==> src/rtl/moore_seq_pkg.sv <==
// rtl/moore_seq_pkg.sv - state types, default pattern and the KMP-style next-state function
package moore_seq_pkg;

   localparam int DEF_PAT_LEN = 4;
   localparam logic [DEF_PAT_LEN-1:0] DEF_PATTERN = 4'b1101;

   typedef logic [$clog2(DEF_PAT_LEN+1)-1:0] state_t;

   // State value is the length of the longest matched prefix.
   typedef enum state_t {
      S0 = 3'd0,
      S1 = 3'd1,
      S2 = 3'd2,
      S3 = 3'd3,
      S4 = 3'd4
   } state_e;

   // pattern is zero-extended; its first-arriving bit sits at [pat_len-1].
   function automatic int next_state(input int pat_len, input logic [7:0] pattern,
                                     input int k, input logic b, input bit overlap);
      int base;
      int pre;
      int seq;
      int mask;
      int res;
      base = (k == pat_len && !overlap) ? 0 : k;
      pre  = int'(pattern) >> (pat_len - base);
      seq  = (pre << 1) | int'(b);
      res  = 0;
      // Ascending scan so the longest border wins.
      for (int j = 1; j <= pat_len; j++) begin
         mask = (1 << j) - 1;
         if (j <= base + 1 && (seq & mask) == ((int'(pattern) >> (pat_len - j)) & mask))
            res = j;
      end
      return res;
   endfunction

endpackage

==> src/rtl/moore_seq_detector.sv <==
// rtl/moore_seq_detector.sv - Moore serial pattern detector; MOORE_SEQ_OVERLAP_EN enables overlapping matches
module moore_seq_detector
   import moore_seq_pkg::*;
#(
   parameter int                 PAT_LEN = DEF_PAT_LEN,
   parameter logic [PAT_LEN-1:0] PATTERN = DEF_PATTERN
) (
   input  logic clk,
   input  logic in,
   input  logic rst,
   output logic out
);

   localparam int SW = $clog2(PAT_LEN + 1);
`ifdef MOORE_SEQ_OVERLAP_EN
   localparam bit OVERLAP = 1'b1;
`else
   localparam bit OVERLAP = 1'b0;
`endif

   logic [SW-1:0] rom [PAT_LEN+1][2];
   logic [SW-1:0] state;
   logic [SW-1:0] nxt;

   for (genvar k = 0; k <= PAT_LEN; k++) begin : g_k
      for (genvar b = 0; b < 2; b++) begin : g_b
         localparam int NS = next_state(PAT_LEN, 8'(PATTERN), k, 1'(b), OVERLAP);
         assign rom[k][b] = SW'(NS);
      end
   end

   // Encodings above PAT_LEN fall through to S0.
   always_comb begin
      nxt = '0;
      for (int k = 0; k <= PAT_LEN; k++) begin
         if (state == SW'(k))
            nxt = rom[k][in];
      end
   end

   always_ff @(posedge clk) begin
      if (rst) begin
         state <= SW'(S0);
         out   <= 1'b0;
      end else begin
         state <= nxt;
         out   <= (nxt == SW'(PAT_LEN));
      end
   end

endmodule

==> config.mk <==
export PLATFORM = ihp-sg13g2
export DESIGN_NAME = moore_seq_detector
export DESIGN_NICKNAME = d
export VERILOG_FILES = /design/src/rtl/moore_seq_pkg.sv /design/src/rtl/moore_seq_detector.sv
export SDC_FILE = /design/constraint.sdc
export NUM_CORES = 1
export LEC_CHECK = 0
export BUFFER_PORTS_ARGS = -buffer_cell sg13g2_buf_2
export CAP_MARGIN = 40
export CORE_AREA = 18 18 81 84
export CTS_BUF_LIST = sg13g2_buf_4 sg13g2_buf_8
export DETAILED_ROUTE_END_ITERATION = 12
export DIE_AREA = 0 0 99 102
export GPL_TIMING_DRIVEN = 0
export HOLD_SLACK_MARGIN = 0.02
export PLACE_DENSITY_LB_ADDON = 0.1
export SLEW_MARGIN = 15
export SYNTH_ARGS = -nofsm -noshare
export SYNTH_HDL_FRONTEND = slang
export SYNTH_SLANG_ARGS = --single-unit
==> constraint.sdc <==
create_clock -name clk -period 0.8 [get_ports clk]
set_input_delay 0.16 -clock clk [delete_from_list [all_inputs] [get_ports clk]]
set_output_delay 0.16 -clock clk [all_outputs]
set_load 0.005 [all_outputs]
After elaboration in Yosys (flattened, before gate mapping). Cells that the tools add are included.

Bits in writable memories: 0. Bits in latches: 0. Bits of input ports: 3. Memories: 0. Memory bits (read-only): 0. Register bits: 4. Word-level logic and storage cells: 27.

Multiply operators: 0. $add $sub $neg: 0. Equal/unequal tests: 5. Divide/modulo/power cells: 0. Shift-type cells: 0. Bitwise gates (word level): 1. Reduce and logical (&&, ||, !) cells: 1. Multiplexer cells: 17. $lt $le $gt $ge: 1.

Operators with widths (count): 2-to-1 mux 3 bit (14); equality test 3 x 2 -> 1 bit (second input constant) (2); equality test 3 bit (second input constant) (2); equality test 3 x 1 -> 1 bit (second input constant) (1); logical NOT 3 bit (1); greater-or-equal comparator 2 bit (second input constant) (1); 2-to-1 mux 1 bit (2); 2-to-1 mux 2 bit (1); NOT 1 -> 2 bit (1).

Logic depth before layout (Yosys ltp). Gate-level depths: netlist of the first run.

Word-level depth: 10. Gate-level depth with buffers: 3. Mapped depth without buffers: 3.

Worst setup path after synthesis of the first run. Ideal clock, no wire load.

Kind: reg-to-reg. Start: register state[1]. End: register state[1]. Buffers on the path: 0. Data arrival time: 403 ps. Required time: 675 ps. Stages on the path, launching flop included: 4. Period minus slack after synthesis: 529 ps. Library setup time: 125 ps. Setup slack: 271 ps. Cell sequence: dfrbpq_1 > nor2b_1 > a21oi_2 > nor3_2.

Longest elaborated chain between the ends: 6. Elaborated cells between the ends (all ways): 10. Classes of those cells: eq/ne: 4; mux: 5; reduce/logical: 1.

RTL lines: from (decl) (RTL line moore_seq_detector.sv:22) `logic [SW-1:0] state;`; from (signal assigned) (RTL line moore_seq_detector.sv:43) `state <= SW'(S0);`; from (signal assigned) (RTL line moore_seq_detector.sv:46) `state <= nxt;`; logical NOT 3 bit (RTL line moore_seq_detector.sv:36) `if (state == SW'(k))`; 2-to-1 mux 3 bit (4 in series) (RTL line moore_seq_detector.sv:36); 2-to-1 mux 3 bit * (RTL line moore_seq_detector.sv:36).

Mark *: on every way between the ends. The rest lies on a longest branch, timed or not. A chain may end at the register's enable or synchronous reset.

Final worst setup path of the first run.
Start: register out. End: output port out.

RTL lines: from (decl) (RTL line moore_seq_detector.sv:11) `output logic out`; from (signal assigned) (RTL line moore_seq_detector.sv:47) `out <= (nxt == SW'(PAT_LEN));`.

No word-level cell between the ends.

==> summary.txt, run 1 <==
Pwr
  • PD cells: 1230 mW/mm²
  • Peak VDD IR: 1.71 mV
  • Leakage: 228 nW

Synthesis
  • Seq cells post-synth: 3
  • Area leader, netlist: dfrbpq_1
  • Top cell type's share of synthesized area: 0.587
  • Synth warnings: 1
  • Seq/Total Area, Yosys: 0.587
  • Avg Cell Area, Syn: 19.3 µm²
  • Mapped Cells: 13
  • Mapped cell area: 250 µm²
  • Netlist cell types: 10
  • Synth top area cells: dfrbpq_1 (59%), nor3_1 (7.2%), nor3_2 (6.5%), a21oi_2 (5.8%), nor2b_2 (5.1%)

Finish
  • Leading cell types in the layout, fill and taps excluded: buf_4 (3), buf_2 (3), dfrbpq_1 (3), tiehi (3), nor3_1 (2)
  • Area delta synth->final: 36.2%
  • Nets@finish: 26
  • Final non-filler cell total: 22
  • Diode count: 0
  • Share of layout cells above drive strength 1: 0.409

Die
  • Initial Utilization: 0.0624
  • FP Rows: 17
  • Die span in x: 99 µm
  • Chip height: 102 µm
  • Tap Count: 0
  • Total core area: 0.00401 mm²
  • I/O pin count: 4
  • Die ar.: 0.0101 mm²

STA
  • Unrepaired setup endpoints after global routing: no
  • Worst Hold Margin: 0.145 ns
  • Highest clock rate: 1620 MHz
  • Clock skew: 0.00137 ns
  • Fin. Hold Viols: 0
  • Setup TNS Final: 0 ns
  • Slew HR: 0.966
  • Tcrit/Tclk final: 0.770
  • Worst slew pin tran: 0.0849 ns
  • Post-layout min period: 0.616 ns
  • Slew Limit Fails: 0
  • Max-fanout violation count: 0
  • Setup slack after layout: 0.184 ns
  • Final setup vio count: 0

Clock network
  • H-Tree Level Count: 1
  • Hold-fix buffers, CTS: 0
  • Worst-Skew Late Latency: 0.15 ns
  • Longest Clk Path Bufs: 2
  • Clk root buf: buf_4
  • CTS tree: built
  • Cts repair resizes: 0
  • Clock Pin Slew Worst Setup and Hold Paths: 0.03 ns
  • Clock tree sinks: 3
  • CTS Buf Count: 3
  • Postcts setup bufs: 0

Detailed routing
  • Drt total wl: 433 µm
  • Routed vias: 102
  • Antenna Violating Nets Remaining: 0
  • Via density per instance: 4.64
  • Metal4 wire len: 0 µm
  • Metal3 routed WL: 222 µm
  • Iteration-0 DRC Markers: 0
  • DRT Metal2 WL: 211 µm
  • DRC: 0
  • Router iterations before antenna repair: 1
  • WL/cell: 19.7 µm

Worst setup path
  • Reg2reg setup slack: 0.23 ns
  • Setup Crit Path Kind: reg -> out
  • Crit path capture: out
  • Crit path launch: out$_SDFF_PP0_
  • Kind of cell adding the most delay to the critical path: flip-flops
  • R2R Path Start: state[1]$_SDFF_PP0_
  • Critical Path Source Type: flop
  • Setup crit end kind: primary output
  • Critical path required time: 0.64 ns
  • Critical Path Stages: 1
  • CP Max Fanout: 4
  • Slowest-stage cell, CP: dfrbpq_1
  • Worst Path Buf+Inv: 1
  • Max stage delay on crit path: 0.21 ns
  • Worst R2R Path Depth: 3
  • Reg-to-Reg End: state[1]$_SDFF_PP0_
  • Cells along the critical path: buf_2
  • Critical path arrival: 0.46 ns

Global route
  • Vias in the first global route: 102
  • Largest net degree at the start of global routing: 5
  • Global-route wire length before repair: 662 µm
  • Overflow after GRT: 0
  • All-layer global routing usage: 0.00845
  • Initial antenna violation count: 0

Placement
  • IO Port Bufs: 3
  • Cell Count Post-Placement: 18
  • RePlAce Congestion: 0.439
  • Post-Place Setup Slack: 0.203 ns

Flow run
  • Max-cap violation count: 0

Hold path
  • Worst hold path type: in -> reg

Outcome
  • Status: complete, no violations
where the power goes:
group | internal (mW) | total (mW) | switching [mW]
sequential | 0.211 | 0.215 | 0.00412
clock | 0.140 | 0.189 | 0.0493
combinational | 0.00841 | 0.0168 | 0.00839
total | 0.359 | 0.421 | 0.0618
stage by stage:
step / power [mW] / cell area (µm²) / util
after floorplan: 0.227 / 265 / -
after global placement: 0.234 / 292 / 0.0729
after detailed placement: 0.234 / 292 / 0.0729
after CTS: 0.427 / 341 / 0.0851
after global routing: 0.444 / 341 / 0.0851
final: 0.421 / 341 / 0.0851
area by class of cell:
type                       count  area (µm²)
sequential                     3         147
timing repair buffer           3        27.2
clock inverter                 1        5.44
clock buffer                   3        43.5
multi-input combinational      9        96.2
fill                         315        3670
tie                            3        21.8
worst min-delay path by stage:
stage / startpoint / to / slack, ns / cells after the start
2_1_floorplan: rst / state[1]$_SDFF_PP0_ / 0.22 / 1
3_3_place_gp: state[0]$_SDFF_PP0_ / state[0]$_SDFF_PP0_ / 0.30 / 1
3_5_place_dp: out$_SDFF_PP0_ / state[1]$_SDFF_PP0_ / 0.29 / 1
4_1_cts: rst / state[1]$_SDFF_PP0_ / 0.15 / 2
5_1_grt: rst / state[1]$_SDFF_PP0_ / 0.14 / 2
6_report: rst / state[1]$_SDFF_PP0_ / 0.14 / 2
cell families after synthesis:
logic type         count (synthesis)  share of synthesized area
other                              1                     0.0290
AOI/OAI and AO/OA                  2                     0.0942
DFF                                3                      0.587
and+or+nand+nor                    7                      0.290
state kept, by name, indices dropped and copies added (netlist names):
register,flops
out,1
state,2
routing by layer:
layer	GRT usage	share of wire	vias up
Metal5	0	0	-
Metal1	-	-	63
Metal2	0.0179	0.49	39
Metal3	0.0160	0.51	0
Metal4	0	0	0
synthesized netlist by cell type:
cell type,number
dfrbpq_1,3
nor2b_2,1
a21oi_2,1
nor2b_1,1
tiehi,1
nand3_1,1
a21oi_1,1
nor3_2,1
nor3_1,2
nor2_1,1
(Power assumes the default switching activity.)
==> inputs of run 2 (changes only) <==
ABC_AREA = 1   (was default)
==> summary.txt, run 2 <==
Synthesis
  • Most frequent cell after synthesis: nor2_1
  • Mapped Cells: 19
  • Seq/Total Area, Yosys: 0.519
  • Synth warnings: 1
  • Avg Cell Area, Syn: 14.9 µm²
  • Mapped cell area: 283 µm²
  • Most common flop cell mapped by yosys: dfrbpq_1
  • Top cell type's share of synthesized area: 0.519
  • Synth top area cells: dfrbpq_1 (52%), nor2_1 (10%), nor2_2 (7.7%), nor3_2 (5.8%), inv_2 (5.1%)
  • Netlist cell types: 11
  • Seq cells post-synth: 3
  • Area leader, netlist: dfrbpq_1
  • Most frequent cells after synthesis: nor2_1 (4), dfrbpq_1 (3), inv_2 (2), nand2_1 (2), nor2_2 (2)

Global route
  • Global-route wire length before repair: 813 µm
  • All-layer global routing usage: 0.00970
  • Vias in the first global route: 140
  • Overflow after GRT: 0
  • Largest net degree at the start of global routing: 5
  • Initial antenna violation count: 0

Die
  • Tap Count: 0
  • I/O pin count: 4
  • Chip height: 102 µm
  • Total core area: 0.00401 mm²
  • Initial Utilization: 0.0706
  • Die ar.: 0.0101 mm²
  • FP Rows: 17
  • Die span in x: 99 µm

Placement
  • IO Port Bufs: 3
  • Cell Count Post-Placement: 24
  • Dpl cell area: 325 µm²
  • Hpwl dp: 371 µm
  • RePlAce Congestion: 0.441

Finish
  • Leading cell types in the layout, fill and taps excluded: nor2_1 (4), buf_4 (3), buf_2 (3), dfrbpq_1 (3), tiehi (3)
  • Commonest non-fill, non-tap cell in the layout: nor2_1
  • FILL cells: 315
  • Diode count: 0
  • Max reg flops: 2
  • Nets@finish: 32
  • Largest register by flop count: state
  • Area delta synth->final: 32.1%
  • Final instance area: 374 µm²
  • Share of layout cells above drive strength 1: 0.393
  • Final non-filler cell total: 28
  • Regs by FF count: state (2), out (1)

Detailed routing
  • Metal3 routed WL: 208 µm
  • Iteration-0 DRC Markers: 5
  • Drt total wl: 482 µm
  • WL/cell: 17.2 µm
  • Antenna Violating Nets Remaining: 0
  • DRC: 0
  • DRT Metal2 WL: 273 µm
  • Metal4 wire len: 0 µm
  • Via density per instance: 4.57
  • Routed vias: 128
  • Router iterations before antenna repair: 2

Worst setup path
  • Critical Path Source Type: flop
  • Kind of cell adding the most delay to the critical path: flip-flops
  • Critical path required time: 0.64 ns
  • Max stage delay on crit path: 0.22 ns
  • Setup Crit Path Kind: reg -> out
  • R2R Path Start: state[0]$_SDFF_PP0_
  • Slowest-stage cell, CP: dfrbpq_1
  • Worst R2R Path Depth: 4
  • Cells along the critical path: buf_2
  • Setup crit end kind: primary output
  • Worst Path Buf+Inv: 1
  • Reg-to-Reg End: out$_SDFF_PP0_
  • Critical path arrival: 0.48 ns
  • CP Max Fanout: 4
  • Reg2reg setup slack: 0.25 ns

Hold path
  • Hold_sp: rst
  • WHS Path Cells: 2
  • Worst hold path type: in -> reg
  • Worst Hold Path EP: state[1]$_SDFF_PP0_

Clock network
  • CTS tree: built
  • Worst-Skew Late Latency: 0.15 ns
  • Clk root buf: buf_4
  • Hold-fix buffers, CTS: 0
  • Cts repair resizes: 0
  • Postcts setup bufs: 0
  • CTS Buf Count: 3
  • Clock Pin Slew Worst Setup and Hold Paths: 0.03 ns
  • Clock tree sinks: 3
  • H-Tree Level Count: 1
  • Longest Clk Path Bufs: 2

STA
  • Slew Limit Fails: 0
  • Unrepaired setup endpoints after global routing: no
  • Max-fanout violation count: 0
  • Worst Hold Margin: 0.136 ns
  • Fin. Hold Viols: 0
  • Final setup vio count: 0
  • Setup TNS Final: 0 ns
  • Post-layout min period: 0.636 ns
  • Clock skew: 0.000418 ns
  • Highest clock rate: 1570 MHz
  • Worst slew pin tran: 0.0951 ns
  • Tcrit/Tclk final: 0.795
  • Slew HR: 0.962

Pwr
  • Power Total: 0.427 mW
  • Leakage: 225 nW
  • PD cells: 1140 mW/mm²
  • Peak VDD IR: 2.12 mV

Outcome
  • Status: complete, no violations

Flow run
  • Max-cap violation count: 0
-- run 2: changes by cell type after synthesis --
cell and change:
nor2b_2 -1, nor3_1 -2, nand2_1 +2, inv_2 +2, inv_1 +1, nor2_1 +3, a21oi_2 -1, nor2_2 +2
-- run 2: how the worst max path moves through the flow --
stage	to	startpoint	slack, ns	depth (start not counted)
final	out	out$_SDFF_PP0_	0.16	1
after global routing	out	out$_SDFF_PP0_	0.12	1
after CTS	out	out$_SDFF_PP0_	0.15	1
after detailed placement	state[1]$_SDFF_PP0_	in	0.23	5
after global placement	state[1]$_SDFF_PP0_	in	0.22	5
after floorplan	out$_SDFF_PP0_	out$_SDFF_PP0_	0.30	3
-- run 2: kinds of logic (layout without fill, tap and decap cells) --
family / Yosys count / in the layout / share of synthesized area
compound gates: 1 / 1 / 0.0321
buf+inv: 3 / 10 / 0.0705
flops: 3 / 3 / 0.519
other cells: 1 / 3 / 0.0256
simple gates: 11 / 11 / 0.353
-- run 2: cell type report --
class | count | area, µm² | area share
tie cells | 3 | 21.8 | 0.0583
repair buffers | 3 | 27.2 | 0.0728
clock buffers | 3 | 43.5 | 0.117
clock inverters | 1 | 5.44 | 0.0146
multi-input cells | 12 | 109 | 0.291
inverters | 3 | 20.0 | 0.0534
flip-flops and latches | 3 | 147 | 0.393
-- run 2: per-layer routing --
metal,track usage,part of all wire,vias up
Metal5,0,0,-
Metal4,0,0,0
Metal3,0.0126,0.43,0
Metal2,0.0277,0.57,53
Metal1,-,-,75
-- run 2: report_power, final --
part	switching [mW]	internal (mW)
logic	0.0115	0.00976
registers	0.00358	0.211
clock network	0.0517	0.140
-- run 2: through the flow --
| stage | worst slack (ns) | util |
|---|---|---|
| 2_1_floorplan | 0.305 | - |
| 3_3_place_gp | 0.221 | 0.0810 |
| 3_5_place_dp | 0.233 | 0.0810 |
| 4_1_cts | 0.153 | 0.0932 |
| 5_1_grt | 0.125 | 0.0932 |
| 6_report | 0.164 | 0.0932 |
